--- src/rtl/trace_capture_ctrl_if.sv ---
// Handshake and memory-port bundle between the trace deserializer, the capture
// controller and the trace memory write port.
interface trace_capture_ctrl_if #(
    parameter int unsigned DEPTH = 64
);
    localparam int unsigned ADDR_BITS = $clog2(DEPTH);

    logic                 ARM_I;
    logic                 DISARM_I;
    logic                 STREAM_I;
    logic [ADDR_BITS-1:0] TRG_DELAY_I;
    logic                 TRIGGER_I;
    logic [ADDR_BITS-1:0] READ_PTR_I;
    logic                 STORE_I;
    logic                 STORE_PERM_O;
    logic                 MEM_WE_O;
    logic [ADDR_BITS-1:0] MEM_WADDR_O;
    logic [ADDR_BITS-1:0] TRG_ADDR_O;
    logic                 BUSY_O;
    logic                 TRIGGERED_O;
    logic                 DONE_O;
    logic                 WRAPPED_O;

    modport master (
        output ARM_I, DISARM_I, STREAM_I, TRG_DELAY_I, TRIGGER_I, READ_PTR_I, STORE_I,
        input  STORE_PERM_O, MEM_WE_O, MEM_WADDR_O, TRG_ADDR_O, BUSY_O, TRIGGERED_O,
               DONE_O, WRAPPED_O
    );

    modport slave (
        input  ARM_I, DISARM_I, STREAM_I, TRG_DELAY_I, TRIGGER_I, READ_PTR_I, STORE_I,
        output STORE_PERM_O, MEM_WE_O, MEM_WADDR_O, TRG_ADDR_O, BUSY_O, TRIGGERED_O,
               DONE_O, WRAPPED_O
    );
endinterface

--- src/rtl/trace_capture_ctrl.sv ---
// Trace capture sequencer: store permission, ring/stream write addressing and
// pre/post-trigger windowing for the trace memory.
module trace_capture_ctrl #(
    parameter int unsigned DEPTH = 64
) (
    input logic                  CLK_I,
    input logic                  RST_I,
    trace_capture_ctrl_if.slave  bus
);
    localparam int unsigned ADDR_BITS = $clog2(DEPTH);
    localparam logic [ADDR_BITS-1:0] AddrMax   = ADDR_BITS'(DEPTH - 1);
    localparam logic [ADDR_BITS:0]   FullLevel = (ADDR_BITS + 1)'(DEPTH - 1);

    typedef enum logic [1:0] {StIdle, StPre, StPost, StDone} state_e;

    state_e               state_q, state_d;
    logic [ADDR_BITS-1:0] wptr_q, wptr_d;
    logic [ADDR_BITS-1:0] post_cnt_q, post_cnt_d;
    logic [ADDR_BITS-1:0] trg_addr_q, trg_addr_d;
    logic [ADDR_BITS-1:0] delay_q, delay_d;
    logic                 triggered_q, triggered_d;
    logic                 wrapped_q, wrapped_d;
    logic                 stream_q, stream_d;

    logic                 active, room, remaining, we;
    logic [ADDR_BITS-1:0] occ;
    logic [ADDR_BITS:0]   occ_next;
    logic [ADDR_BITS-1:0] store_ext;

    assign store_ext = ADDR_BITS'(bus.STORE_I);
    assign active    = (state_q == StPre) || (state_q == StPost);
    assign occ       = wptr_q - bus.READ_PTR_I;
    // The in-flight store already claims a slot; one slot always stays free.
    assign occ_next  = {1'b0, occ} + (ADDR_BITS + 1)'(bus.STORE_I);
    assign room      = !stream_q || (occ_next < FullLevel);
    assign remaining = (state_q == StPre) || (post_cnt_q > store_ext);
    assign we        = bus.STORE_I && active && !bus.ARM_I;

    assign bus.STORE_PERM_O = active && room && remaining;
    assign bus.MEM_WE_O     = we;
    assign bus.MEM_WADDR_O  = wptr_q;
    assign bus.TRG_ADDR_O   = trg_addr_q;
    assign bus.BUSY_O       = active;
    assign bus.TRIGGERED_O  = triggered_q;
    assign bus.DONE_O       = (state_q == StDone);
    assign bus.WRAPPED_O    = wrapped_q;

    always_comb begin
        state_d     = state_q;
        wptr_d      = wptr_q;
        post_cnt_d  = post_cnt_q;
        trg_addr_d  = trg_addr_q;
        delay_d     = delay_q;
        triggered_d = triggered_q;
        wrapped_d   = wrapped_q;
        stream_d    = stream_q;

        if (bus.ARM_I) begin
            state_d     = StPre;
            wptr_d      = '0;
            triggered_d = 1'b0;
            wrapped_d   = 1'b0;
            stream_d    = bus.STREAM_I;
            delay_d     = bus.TRG_DELAY_I;
        end else begin
            if (we) begin
                wptr_d = wptr_q + ADDR_BITS'(1);
                if (!stream_q && (wptr_q == AddrMax)) wrapped_d = 1'b1;
            end
            unique case (state_q)
                StPre: begin
                    if (bus.DISARM_I) begin
                        state_d = StIdle;
                    end else if (bus.TRIGGER_I) begin
                        // A store in the trigger cycle still belongs to the pre-trigger window.
                        trg_addr_d  = wptr_q + store_ext;
                        triggered_d = 1'b1;
                        post_cnt_d  = delay_q;
                        state_d     = (delay_q != '0) ? StPost : StDone;
                    end
                end
                StPost: begin
                    if (bus.DISARM_I) begin
                        state_d = StIdle;
                    end else if (we) begin
                        post_cnt_d = post_cnt_q - ADDR_BITS'(1);
                        if (post_cnt_q == ADDR_BITS'(1)) state_d = StDone;
                    end
                end
                StDone: begin
                    if (bus.DISARM_I) state_d = StIdle;
                end
                StIdle: ;
                default: state_d = StIdle;
            endcase
        end
    end

    always_ff @(posedge CLK_I or posedge RST_I) begin
        if (RST_I) begin
            state_q     <= StIdle;
            wptr_q      <= '0;
            post_cnt_q  <= '0;
            trg_addr_q  <= '0;
            delay_q     <= '0;
            triggered_q <= 1'b0;
            wrapped_q   <= 1'b0;
            stream_q    <= 1'b0;
        end else begin
            state_q     <= state_d;
            wptr_q      <= wptr_d;
            post_cnt_q  <= post_cnt_d;
            trg_addr_q  <= trg_addr_d;
            delay_q     <= delay_d;
            triggered_q <= triggered_d;
            wrapped_q   <= wrapped_d;
            stream_q    <= stream_d;
        end
    end
endmodule

--- src/flat_wrapper.sv ---
// flat-port wrapper written by rule: the top's interface ports become plain ports
module trace_capture_ctrl_flat 
#(
    parameter int unsigned DEPTH = 64
)
  (CLK_I, RST_I, bus_ARM_I, bus_DISARM_I, bus_STREAM_I, bus_TRG_DELAY_I, bus_TRIGGER_I, bus_READ_PTR_I, bus_STORE_I, bus_STORE_PERM_O, bus_MEM_WE_O, bus_MEM_WADDR_O, bus_TRG_ADDR_O, bus_BUSY_O, bus_TRIGGERED_O, bus_DONE_O, bus_WRAPPED_O);
  trace_capture_ctrl_if #(.DEPTH(DEPTH)) bus_i ();
  input logic CLK_I;
  input logic RST_I;
  input wire logic [$bits(bus_i.ARM_I)-1:0] bus_ARM_I;
  input wire logic [$bits(bus_i.DISARM_I)-1:0] bus_DISARM_I;
  input wire logic [$bits(bus_i.STREAM_I)-1:0] bus_STREAM_I;
  input wire logic [$bits(bus_i.TRG_DELAY_I)-1:0] bus_TRG_DELAY_I;
  input wire logic [$bits(bus_i.TRIGGER_I)-1:0] bus_TRIGGER_I;
  input wire logic [$bits(bus_i.READ_PTR_I)-1:0] bus_READ_PTR_I;
  input wire logic [$bits(bus_i.STORE_I)-1:0] bus_STORE_I;
  output wire logic [$bits(bus_i.STORE_PERM_O)-1:0] bus_STORE_PERM_O;
  output wire logic [$bits(bus_i.MEM_WE_O)-1:0] bus_MEM_WE_O;
  output wire logic [$bits(bus_i.MEM_WADDR_O)-1:0] bus_MEM_WADDR_O;
  output wire logic [$bits(bus_i.TRG_ADDR_O)-1:0] bus_TRG_ADDR_O;
  output wire logic [$bits(bus_i.BUSY_O)-1:0] bus_BUSY_O;
  output wire logic [$bits(bus_i.TRIGGERED_O)-1:0] bus_TRIGGERED_O;
  output wire logic [$bits(bus_i.DONE_O)-1:0] bus_DONE_O;
  output wire logic [$bits(bus_i.WRAPPED_O)-1:0] bus_WRAPPED_O;
  assign bus_i.ARM_I = bus_ARM_I;
  assign bus_i.DISARM_I = bus_DISARM_I;
  assign bus_i.STREAM_I = bus_STREAM_I;
  assign bus_i.TRG_DELAY_I = bus_TRG_DELAY_I;
  assign bus_i.TRIGGER_I = bus_TRIGGER_I;
  assign bus_i.READ_PTR_I = bus_READ_PTR_I;
  assign bus_i.STORE_I = bus_STORE_I;
  assign bus_STORE_PERM_O = bus_i.STORE_PERM_O;
  assign bus_MEM_WE_O = bus_i.MEM_WE_O;
  assign bus_MEM_WADDR_O = bus_i.MEM_WADDR_O;
  assign bus_TRG_ADDR_O = bus_i.TRG_ADDR_O;
  assign bus_BUSY_O = bus_i.BUSY_O;
  assign bus_TRIGGERED_O = bus_i.TRIGGERED_O;
  assign bus_DONE_O = bus_i.DONE_O;
  assign bus_WRAPPED_O = bus_i.WRAPPED_O;
  trace_capture_ctrl #(.DEPTH(DEPTH)) u_core (.CLK_I(CLK_I), .RST_I(RST_I), .bus(bus_i));
endmodule
--- config.mk ---
export PLATFORM = ihp-sg13g2
export DESIGN_NAME = trace_capture_ctrl_flat
export DESIGN_NICKNAME = d
export VERILOG_FILES = /design/src/rtl/trace_capture_ctrl_if.sv /design/src/rtl/trace_capture_ctrl.sv /design/src/flat_wrapper.sv
export SDC_FILE = /design/constraint.sdc
export NUM_CORES = 1
export LEC_CHECK = 0
export ABC_AREA = 1
export ABC_CLOCK_PERIOD_IN_PS = 1300
export BUFFER_PORTS_ARGS = -buffer_cell sg13g2_buf_2
export CORE_MARGIN = 17
export CORE_UTILIZATION = 35
export CTS_CLUSTER_SIZE = 5
export DETAILED_ROUTE_END_ITERATION = 10
export HOLD_SLACK_MARGIN = 0.08
export PLACE_DENSITY = 0.52
export SLEW_MARGIN = 10
export SYNTH_ARGS = -nofsm -noshare
export SYNTH_HDL_FRONTEND = slang
export SYNTH_SLANG_ARGS = --single-unit
--- constraint.sdc ---
create_clock -name CLK_I -period 1.3 [get_ports CLK_I]
set_input_delay 0.065 -clock CLK_I [delete_from_list [all_inputs] [get_ports CLK_I]]
set_output_delay 0.065 -clock CLK_I [all_outputs]
set_load 0.1 [all_outputs]
==> results of run 1 <==
-- sequential cells by signal, summed over array words and instances (netlist names) --
signal                  count
u_core.bus.TRG_ADDR_O       6
u_core.bus.WRAPPED_O        1
u_core.state_q              2
u_core.stream_q             1
u_core.post_cnt_q           6
u_core.delay_q              6
u_core.bus.TRIGGERED_O      1
u_core.bus.MEM_WADDR_O      6
-- metrics by stage --
stage / TNS, ns / cell area, um^2 / power (mW) / setup slack [ns] / cells
detailed placement: 0 / 3470 / 2.87 / 0.127 / 282
CTS: 0 / 3820 / 3.43 / 0.00780 / 308
finish: 0 / 3870 / 3.45 / 0.0371 / 310
global placement: 0 / 3470 / 2.87 / 0.139 / 282
global route: -0.0205 / 3870 / 3.66 / -0.0205 / 310
floorplan: -0.0140 / 3080 / 2.58 / -0.0140 / 235
-- logic make-up after synthesis --
| kind of cell | Yosys count |
|---|---|
| buf+inv | 44 |
| simple gates | 110 |
| flops | 29 |
| compound gates | 47 |
| mux | 1 |
| xor+xnor | 4 |
-- cell type report --
class	instances	area share (%)
inverters	39	5.58
repair buffers	64	16.4
clock inverters	3	0.422
clock buffers	13	4.12
multi-input cells	162	36.6
flip-flops and latches	29	36.9
-- worst paths after layout --
| kind | from | endpoint | slack (ns) | cells past startpoint |
|---|---|---|---|---|
| setup / recovery | bus_ARM_I | u_core.stream_q | 0.04 | 6 |
| hold / removal | bus_DISARM_I | u_core.state_q[0] | 0.16 | 6 |
| setup reg to reg | u_core.state_q[1] | u_core.post_cnt_q[5] | 0.14 | 11 |
| hold reg to reg | u_core.bus.WRAPPED_O | u_core.bus.WRAPPED_O | 0.28 | 2 |
| max in group asynchronous | RST_I | u_core.bus.TRG_ADDR_O[1] | 0.81 | 3 |
| min in group asynchronous | RST_I | u_core.state_q[0] | 0.19 | 2 |
-- repair_timing --
item | CTS | global route
hold buffers | 10 | 0
endpoints found under the setup margin | 1 | 3
hold endpoints to repair | 9 | 0
cloned | 0 | 0
gates resized for setup | 1 | 8
setup buffers | 0 | 2
pin swaps | 0 | 3
-- routing by layer --
layer | wire [um] | share of wire [%] | track usage (%)
Metal4 | 18 | 0.30 | 0
Metal5 | 0 | 0 | 0
Metal3 | 2780 | 46 | 9.95
Metal2 | 3210 | 53 | 12.8
-- power by group through the flow --
stage                     Combinational, mW  Clock, mW  Sequential [mW]
after detailed placement               1.23          0             1.64
after CTS                              1.26      0.544             1.63
after global placement                 1.23          0             1.64
final                                  1.29      0.528             1.63
after floorplan                       0.628          0             1.95
after global routing                   1.41      0.601             1.65
-- placed cells by master (no fill, tap or decap), drive strengths merged --
| cell | count |
|---|---|
| nand4 | 2 |
| and2 | 1 |
| nand2b | 3 |
| buf | 67 |
| nand3 | 19 |
| nand2 | 58 |
| nor3 | 4 |
| xor2 | 2 |
| inv | 42 |
| mux2 | 1 |
| o21ai | 27 |
| a21oi | 17 |
| a21o | 2 |
| a22oi | 1 |
| dlygate4sd3 | 10 |
| dfrbpq | 29 |
| nor2b | 1 |
| nand3b | 2 |
| xnor2 | 2 |
| nor2 | 20 |
-- worst max-delay path: stages --
cell	delay, ns
dlygate4sd3_1	0.34
buf_2	0.11
nand2_1	0.05
dlygate4sd3_1	0.38
o21ai_1	0.04
dlygate4sd3_1	0.37
==> impl_results.md, run 1 <==
- Layout area overhead: 26.0%
- Worst setup EP type: register
- Tapcells: 0
- Most frequent cell after synthesis: nand2_1
- Vias per inst: slightly above 5
- Sequential power share: between 40% and 50%
- CTS tree: built
- Htree depth: 3
- Hold Vio Cnt, Final: 0
- Port buffer count: 36
- Static Leakage: 298 nW
- Antenna violations before repair: 0
- Total gr overflow: 0
- Clock share of power: 15.3%
- WL/cell: around 19 um
- Unrepaired setup endpoints after global routing: yes
- Clock Sink Count: 29
- YS warnings: 1
- Max Cap Viol: 0
- # setup viols final: 0
- Power density over the cells: roughly 890 nW/um^2
- Std-Cell Rows: 24
- Psw: approximately 1.3 mW
- Clk slew on worst S/H paths: approximately 0.040 ns
- WP data required: ~1.4 ns
- Most used DFF post-synth: dfrbpq_1
- Xor/xnor cell area share of the yosys netlist: 1.89%
- Slew Limit Fails: 0
- DR pass1 iterations: 4
- First-pass GRT wire length: between 9000 and 10000 um
- Die height: 128 um
- CP Class: in2reg
- Layout Skew: 0.00490 ns
- DRT Wirelength: around 6000 um
- Die W: 128 um
- Area of the multi-input gates: 1420 um^2
- Worst-skew pair later-pin latency: roughly 0.22 ns
- Final Core Density: between 40% and 50%
- Die area: roughly 16000 um^2
- Mean Syn Cell Area: between 10 and 15 um^2
- Synthesized instance count: approximately 240
- First DRT Iteration DRCs: 93
- Synth area leaders: dfrbpq_1 (46%), nand2_1 (13%), o21ai_1 (8.0%)
- Data arrival, critical path: between 1 and 1.5 ns
- GPL Wtd Cong: 0.486
- Clock Tree Buf Depth: 2
- Fin crit share: 97.1%
- Core area: between 8000 and 9000 um^2
- Sequential-to-total area share from yosys stat: 46.2%
- Switching power share of the total: a little under two fifths
- Most instantiated cells after synthesis: nand2_1 (56), inv_1 (38), dfrbpq_1 (29), o21ai_1 (27), nor2_1 (20)
- Antenna Nets Post-Route: 0
- Simple-Gate Fraction of Synth Area: around 28%
- Root buffer cell: buf_4
- Crit path time final: 1.26 ns
- Post-synthesis cell type with the largest combined area: dfrbpq_1
- Power Internal: 2.16 mW
- Nets: ~320
- Slew at the pin with the worst max-slew slack: between 0.2 and 0.25 ns
- Vias in the first global route: around 1.7k
- VDD IR-drop max: between 5000 and 6000 uV
- Synth cell types: 23
- HP Class: in2reg
- Drc violations: 0
- Share of layout cells above drive strength 1: about 19%
- Fmax: just under 800 MHz
- Diodes inserted: 0
- Pin count of the biggest net entering global routing: 9
- Starting Density: between 30 and 40%
- Status: complete, no violations
- Main combinational cell family by area after synthesis: simple AND/OR/NAND/NOR gates
- Max FO, Critical Path: 7
- Reg area: 1430 um^2
- Post-synthesis compound-gate area fraction: roughly 14%
- Top-area cell type share of the netlist area: between 40% and 50%
- Critical path launch point type: primary input
- Syn Nets: about 250
- Final hold slack: approximately 0.16 ns
- Total track usage: about 5.6%
- #FFs+latches synth: 29
- Logic pwr share: approximately 37%
- Total number of vias: 1595
- HPWL Detailed: roughly 4600 um
- Num CTS Buffers: 9
- # fillers: around 560
- Mux contribution to synthesized area: less than 1%
- I/O Pins: 37
- Max_slew headroom: between 90% and 100%
- Max-fanout violation count: 0
- Post-Syn Area: between 3000 and 4000 um^2
(Power assumes the default switching activity.)
==> inputs of run 2 (changes only) <==
--- a/config.mk
+++ b/config.mk
@@ -10,6 +10,7 @@
 export BUFFER_PORTS_ARGS = -buffer_cell sg13g2_buf_2
 export CORE_MARGIN = 17
 export CORE_UTILIZATION = 35
+export CTS_BUF_LIST = sg13g2_buf_4
 export CTS_CLUSTER_SIZE = 5
 export DETAILED_ROUTE_END_ITERATION = 10
 export HOLD_SLACK_MARGIN = 0.08
==> impl_results.md, run 2 (synthesized netlist as in run 1, its figures left out) <==
- Area of the multi-input gates: 1420 um^2 (unchanged)
- Vias in the first global route: 1707 (was 1705)
- Final WS setup: 0.0389 ns (was 0.0371 ns)
- Total gr overflow: 0 (unchanged)
- WL/cell: 19.4 um (about the same)
- Vias per inst: 5.18 (was 5.15)
- Slew Limit Fails: 0 (unchanged)
- Diodes inserted: 0 (unchanged)
- Flop-to-flop setup slack: 0.14 ns (about the same)
- Most used cells in the layout excluding fill and tap cells: nand2_1 (54), inv_1 (44), buf_2 (35) (was nand2_1 (54), inv_1 (40), buf_2 (35))
- Final total power: 3.42 mW (was 3.45 mW)
- Tapcells: 0 (unchanged)
- Std-Cell Rows: 24 (unchanged)
- Critical path launch point type: primary input (unchanged)
- Fmax: 793 MHz (was 792 MHz)
- Most common cell after layout, fill and taps aside: nand2_1 (unchanged)
- Clock Sink Count: 29 (unchanged)
- Num CTS Buffers: 9 (unchanged)
- Design Area, Final: 3860 um^2 (was 3870 um^2)
- Port buffer count: 36 (unchanged)
- Final hold slack: 0.159 ns (about the same)
- Clock Tree Buf Depth: 2 (unchanged)
- WP data required: 1.41 ns (was 1.40 ns)
- Die height: 128 um (unchanged)
- Htree depth: 3 (unchanged)
- Worst reg2reg endpoint: u_core.post_cnt_q[5] (unchanged)
- First DRT Iteration DRCs: 89 (was 93)
- # setup viols final: 0 (unchanged)
- CTS tree: built (unchanged)
- Clk slew on worst S/H paths: 0.04 ns (about the same)
- DRT Wirelength: 6020 um (was 6010 um)
- Hold Vio Cnt, Final: 0 (unchanged)
- Nets: 324 (unchanged)
- Placed cells: 282 (unchanged)
- Power Internal: 2.14 mW (was 2.16 mW)
- Hold_sp: bus_DISARM_I (unchanged)
- Hold EP: u_core.state_q[0] (unchanged)
- Total number of vias: 1605 (was 1595)
- First-pass GRT wire length: 9970 um (was 9990 um)
- Worst setup EP type: register (unchanged)
- Core area: 8450 um^2 (unchanged)
- Antenna Nets Post-Route: 0 (unchanged)
- RR Startpoint: u_core.state_q[1] (unchanged)
- # fillers: 552 (was 555)
- HP Class: in2reg (unchanged)
- Switching power share of the total: 37.5% (was 37.2%)
- GPL Wtd Cong: 0.486 (unchanged)
- Crit path time final: 1.26 ns (about the same)
- Finished Layout Cells: 310 (unchanged)
- Max_slew headroom: 90.8% (about the same)
- DP Worst Slack: 0.127 ns (unchanged)
- Antenna violations before repair: 0 (unchanged)
- Total track usage: 5.62% (about the same)
- Share of layout cells above drive strength 1: 19.4% (unchanged)
- HPWL Detailed: 4610 um (unchanged)
- Clock share of power: 14.8% (was 15.3%)
- Max-fanout violation count: 0 (unchanged)
- I/O Pins: 37 (unchanged)
- Psw: 1.28 mW (about the same)
- Slew at the pin with the worst max-slew slack: 0.230 ns (about the same)
- Layout Skew: 0.00490 ns (about the same)
- Power density over the cells: 886 nW/um^2 (was 890 nW/um^2)
- Fin crit share: 97.0% (was 97.1%)
- Sequential power share: 47.6% (was 47.3%)
- Reg area: 1430 um^2 (unchanged)
- Root buffer cell: buf_4 (unchanged)
- Max Cap Viol: 0 (unchanged)
- Die area: 16300 um^2 (unchanged)
- Hold depth: 6 (unchanged)
- Die W: 128 um (unchanged)
- Status: complete, no violations (unchanged)
- Data arrival, critical path: 1.37 ns (about the same)
- Worst-skew pair later-pin latency: 0.22 ns (about the same)
- Placed cell area: 3470 um^2 (unchanged)
- Pin count of the biggest net entering global routing: 9 (unchanged)
- Max FO, Critical Path: 7 (unchanged)
- Starting Density: 36.4% (unchanged)
- Drc violations: 0 (unchanged)
- CP Class: in2reg (unchanged)
- Logic pwr share: 37.6% (was 37.3%)
- VDD IR-drop max: 5290 uV (unchanged)
- Static Leakage: 299 nW (was 298 nW)
- Unrepaired setup endpoints after global routing: yes (unchanged)
- Worst Reg-to-Reg Cells: 11 (unchanged)
- DR pass1 iterations: 4 (unchanged)
- Layout area overhead: 25.7% (was 26.0%)
-- run 2: power by group through the flow --
stage                     combinational, mW  clock, mW  sequential, mW
after global routing                   1.41      0.577            1.65
after detailed placement               1.23          0            1.64
after CTS                              1.26      0.520            1.63
final                                  1.29      0.507            1.63
after global placement                 1.23          0            1.64
after floorplan                       0.628          0            1.95
-- run 2: worst max path at each step --
stage / to / from / cells past startpoint
finish: u_core.stream_q / bus_ARM_I / 6
global route: bus_STORE_PERM_O / u_core.state_q[1] / 8
CTS: bus_STORE_PERM_O / u_core.bus.MEM_WADDR_O[0] / 8
detailed placement: u_core.bus.WRAPPED_O / u_core.bus.MEM_WADDR_O[1] / 8
global placement: u_core.bus.WRAPPED_O / u_core.bus.MEM_WADDR_O[1] / 8
floorplan: bus_STORE_PERM_O / u_core.bus.MEM_WADDR_O[3] / 8
-- run 2: repair_timing --
action                                 4_1_cts  5_1_grt
setup endpoints to repair                    1        3
hold buffers                                10        0
resized for setup                            1        8
pin swaps                                    0        3
setup buffers                                0        2
endpoints found under the hold margin        9        0
-- run 2: layout make-up --
type | count | area share [%]
sequential | 29 | 36.9
multi-input combinational | 162 | 36.7
clock inverter | 7 | 0.986
clock buffer | 9 | 3.38
inverter | 39 | 5.59
timing repair buffer | 64 | 16.4
-- run 2: stage by stage --
| step | utilization, % | setup TNS, ns |
|---|---|---|
| final | 45.7 | 0 |
| after global routing | 45.7 | -0.0214 |
| after CTS | 45.1 | 0 |
| after detailed placement | 41.1 | 0 |
| after global placement | 41.1 | 0 |
| after floorplan | - | -0.0140 |
-- run 2: layer usage --
metal / wire length [um] / share of wire [%] / vias up / GRT usage, %
Metal2: 3200 / 53 / 678 / 12.8
Metal3: 2790 / 46 / 6 / 9.95
Metal1: - / - / 921 / -
Metal4: 20 / 0.33 / 0 / 0
Metal5: 0 / 0 / - / 0
-- run 2: worst max-delay path, cell delays in order --
cell and delay (ns):
dlygate4sd3_1 0.34, buf_2 0.11, nand2_1 0.05, dlygate4sd3_1 0.38, o21ai_1 0.04, dlygate4sd3_1 0.37
==> inputs of run 3 (changes only) <==
--- a/config.mk
+++ b/config.mk
@@ -5,16 +5,15 @@
 export SDC_FILE = /design/constraint.sdc
 export NUM_CORES = 1
 export LEC_CHECK = 0
-export ABC_AREA = 1
 export ABC_CLOCK_PERIOD_IN_PS = 1300
 export BUFFER_PORTS_ARGS = -buffer_cell sg13g2_buf_2
 export CORE_MARGIN = 17
-export CORE_UTILIZATION = 35
+export CORE_UTILIZATION = 25
 export CTS_BUF_LIST = sg13g2_buf_4
 export CTS_CLUSTER_SIZE = 5
 export DETAILED_ROUTE_END_ITERATION = 10
 export HOLD_SLACK_MARGIN = 0.08
-export PLACE_DENSITY = 0.52
+export PLACE_DENSITY = 0.39
 export SLEW_MARGIN = 10
 export SYNTH_ARGS = -nofsm -noshare
 export SYNTH_HDL_FRONTEND = slang
==> impl_results.md, run 3 <==
- Status: complete, no violations (unchanged)
- Top routing layer used: Metal4 (unchanged)
- Post-synthesis compound-gate area fraction: 13.1% (was 14.2%)
- Die area: 20500 um^2 (was 16300 um^2)
- # fillers: 796 (was 552)
- Final total power: 2.43 mW (was 3.42 mW)
- CP Class: reg2out (was in2reg)
- Vias in the first global route: 1656 (was 1707)
- Drc violations: 0 (unchanged)
- Total track usage: 4.81% (was 5.62%)
- Top-area cell type share of the netlist area: 47.8% (was 46.2%)
- Pin count of the biggest net entering global routing: 9 (unchanged)
- Mux contribution to synthesized area: 4.27% (was 0.590%)
- Critical path launch point type: register (was primary input)
- Crit path time final: 1.26 ns (about the same)
- HP Class: in2reg (unchanged)
- Root buffer cell: buf_4 (unchanged)
- Static Leakage: 491 nW (was 299 nW)
- DP Worst Slack: 0.103 ns (was 0.127 ns)
- Synthesized instance count: 181 (was 235)
- Layout Skew: 0.00614 ns (was 0.00490 ns)
- Main combinational cell family by area after synthesis: simple AND/OR/NAND/NOR gates (unchanged)
- Unrepaired setup endpoints after global routing: yes (unchanged)
- Fin crit share: 96.9% (was 97.0%)
- Final Core Density: 33.2% (was 45.7%)
- Synth cell types: 32 (was 23)
- Fmax: 794 MHz (was 793 MHz)
- Die W: 143 um (was 128 um)
- Metal2 WL: 3340 um (was 3200 um)
- Tapcells: 0 (unchanged)
- Slew Limit Fails: 0 (unchanged)
- WL/cell: 24.7 um (was 19.4 um)
- Final WS setup: 0.0399 ns (was 0.0389 ns)
- VDD IR-drop max: 6740 uV (was 5290 uV)
- Sequential-to-total area share from yosys stat: 47.8% (was 46.2%)
- Most common cell after layout, fill and taps aside: buf_2 (was nand2_1)
- Clock Sink Count: 29 (unchanged)
- Die height: 143 um (was 128 um)
- Syn Nets: 200 (was 254)
- Max FO, Critical Path: 5 (was 7)
- DR pass1 iterations: 4 (unchanged)
- HPWL Detailed: 5070 um (was 4610 um)
- Vias per inst: 5.71 (was 5.18)
- Power density over the cells: 638 nW/um^2 (was 886 nW/um^2)
- DRT Wirelength: 6500 um (was 6020 um)
- Antenna Nets Post-Route: 0 (unchanged)
- Most frequent cell after synthesis: dfrbpq_1 (was nand2_1)
- Share of layout cells above drive strength 1: 25.9% (was 19.4%)
- I/O Pins: 37 (unchanged)
- Xor/xnor cell area share of the yosys netlist: 6.83% (was 1.89%)
- # setup viols final: 0 (unchanged)
- Area of the multi-input gates: 1440 um^2 (was 1420 um^2)
- Max Cap Viol: 0 (unchanged)
- Metal4 WL: 44 um (was 20 um)
- Port buffer count: 36 (unchanged)
- Final hold slack: 0.104 ns (was 0.159 ns)
- Max_slew headroom: 91.0% (was 90.8%)
- Std-Cell Rows: 28 (was 24)
- Starting Density: 25.9% (was 36.4%)
- Max-fanout violation count: 0 (unchanged)
- Antenna violations before repair: 0 (unchanged)
- #FFs+latches synth: 29 (unchanged)
- Most used cells in the layout excluding fill and tap cells: buf_2 (36), buf_1 (27), dfrbpq_1 (24) (was nand2_1 (54), inv_1 (44), buf_2 (35))
- Total number of vias: 1503 (was 1605)
- Clock Tree Buf Depth: 2 (unchanged)
- Num CTS Buffers: 9 (unchanged)
- Reg area: 1430 um^2 (about the same)
- Most instantiated cells after synthesis: dfrbpq_1 (29), nor2_1 (20), a21oi_1 (16), o21ai_1 (12), inv_1 (11) (was nand2_1 (56), inv_1 (38), dfrbpq_1 (29), o21ai_1 (27), nor2_1 (20))
- Synth area leaders: dfrbpq_1 (48%), a21oi_1 (4.9%), nor2_1 (4.9%) (was dfrbpq_1 (46%), nand2_1 (13%), o21ai_1 (8.0%))
- CTS tree: built (unchanged)
- Hold Vio Cnt, Final: 0 (unchanged)
- Post-synthesis cell type with the largest combined area: dfrbpq_1 (unchanged)
- Htree depth: 3 (unchanged)
- Worst-skew pair later-pin latency: 0.22 ns (about the same)
- Most used DFF post-synth: dfrbpq_1 (unchanged)
- Nets: 277 (was 324)
- Total gr overflow: 0 (unchanged)
- Data arrival, critical path: 1.20 ns (was 1.37 ns)
- YS warnings: 1 (unchanged)
- WP data required: 1.24 ns (was 1.41 ns)
- Clk slew on worst S/H paths: 0.04 ns (about the same)
- Worst setup EP type: primary output (was register)
- Layout area overhead: 28.1% (was 25.7%)
- GPL Wtd Cong: 0.486 (about the same)
- Metal3 wire length: 3110 um (was 2790 um)
- Core area: 11500 um^2 (was 8450 um^2)
- First-pass GRT wire length: 10500 um (was 9970 um)
- Slew at the pin with the worst max-slew slack: 0.225 ns (was 0.230 ns)
- Diodes inserted: 0 (unchanged)
- Post-Syn Area: 2970 um^2 (was 3070 um^2)
- Mean Syn Cell Area: 16.4 um^2 (was 13.1 um^2)
- First DRT Iteration DRCs: 59 (was 89)
- Simple-Gate Fraction of Synth Area: 22.6% (was 28.5%)
## run 3: timing repair
item / 4_1_cts / 5_1_grt
pin swaps: 3 / 6
hold endpoints to repair: 9 / 0
endpoints found under the setup margin: 2 / 2
gates resized for setup: 7 / 9
setup buffers: 1 / 5
hold buffers: 9 / 0
## run 3: path summary, 6_finish.rpt
check	endpoint	slack [ns]	start	cells past startpoint
max in group asynchronous	u_core.bus.TRG_ADDR_O[2]	0.83	RST_I	3
min in group asynchronous	u_core.delay_q[0]	0.29	RST_I	3
worst min-delay path	u_core.state_q[0]	0.10	bus_ARM_I	3
worst max-delay path	bus_STORE_PERM_O	0.04	u_core.bus.MEM_WADDR_O[2]	6
worst min register to register	u_core.bus.WRAPPED_O	0.29	u_core.bus.WRAPPED_O	2
worst max register to register	u_core.post_cnt_q[4]	0.19	u_core.state_q[0]	6
## run 3: layer usage
layer	GRT usage, %	vias up
Metal1	-	806
Metal2	11.1	687
Metal3	8.41	10
Metal4	0	0
Metal5	0	-
## run 3: cell type report
class | instances | share of cell area (%)
clock buffer | 9 | 3.43
clock inverter | 7 | 1.00
inverter | 11 | 1.76
multi-input combinational | 133 | 37.7
sequential | 29 | 37.5
timing repair buffer | 74 | 18.6
## run 3: logic make-up (layout without fill, tap and decap cells)
family | count (synthesis) | in the layout
xor gates and xnor gates | 14 | 14
muxes | 7 | 7
and+or+nand+nor | 73 | 73
AOI/OAI and AO/OA | 39 | 39
buffers and inverters | 19 | 101
DFF | 29 | 29
## run 3: through the flow
step	setup TNS, ns	std cells	instance area, um^2
after floorplan	-3.04	181	2990
after global placement	0	232	3380
after detailed placement	0	232	3380
after CTS	0	258	3740
after global routing	-0.0633	263	3810
final	0	263	3810
## run 3: critical path, stage by stage (launching register included)
cell and delay (ns):
dfrbpq_2 0.22, nand2b_1 0.11, a21oi_1 0.08, nor2b_2 0.12, nor4_2 0.05, a221oi_1 0.23
buf_8 0.17
## run 3: report_power, final
group | internal, mW | switching (mW)
combinational | 0.162 | 0.348
clock | 0.269 | 0.240
sequential | 1.35 | 0.0630
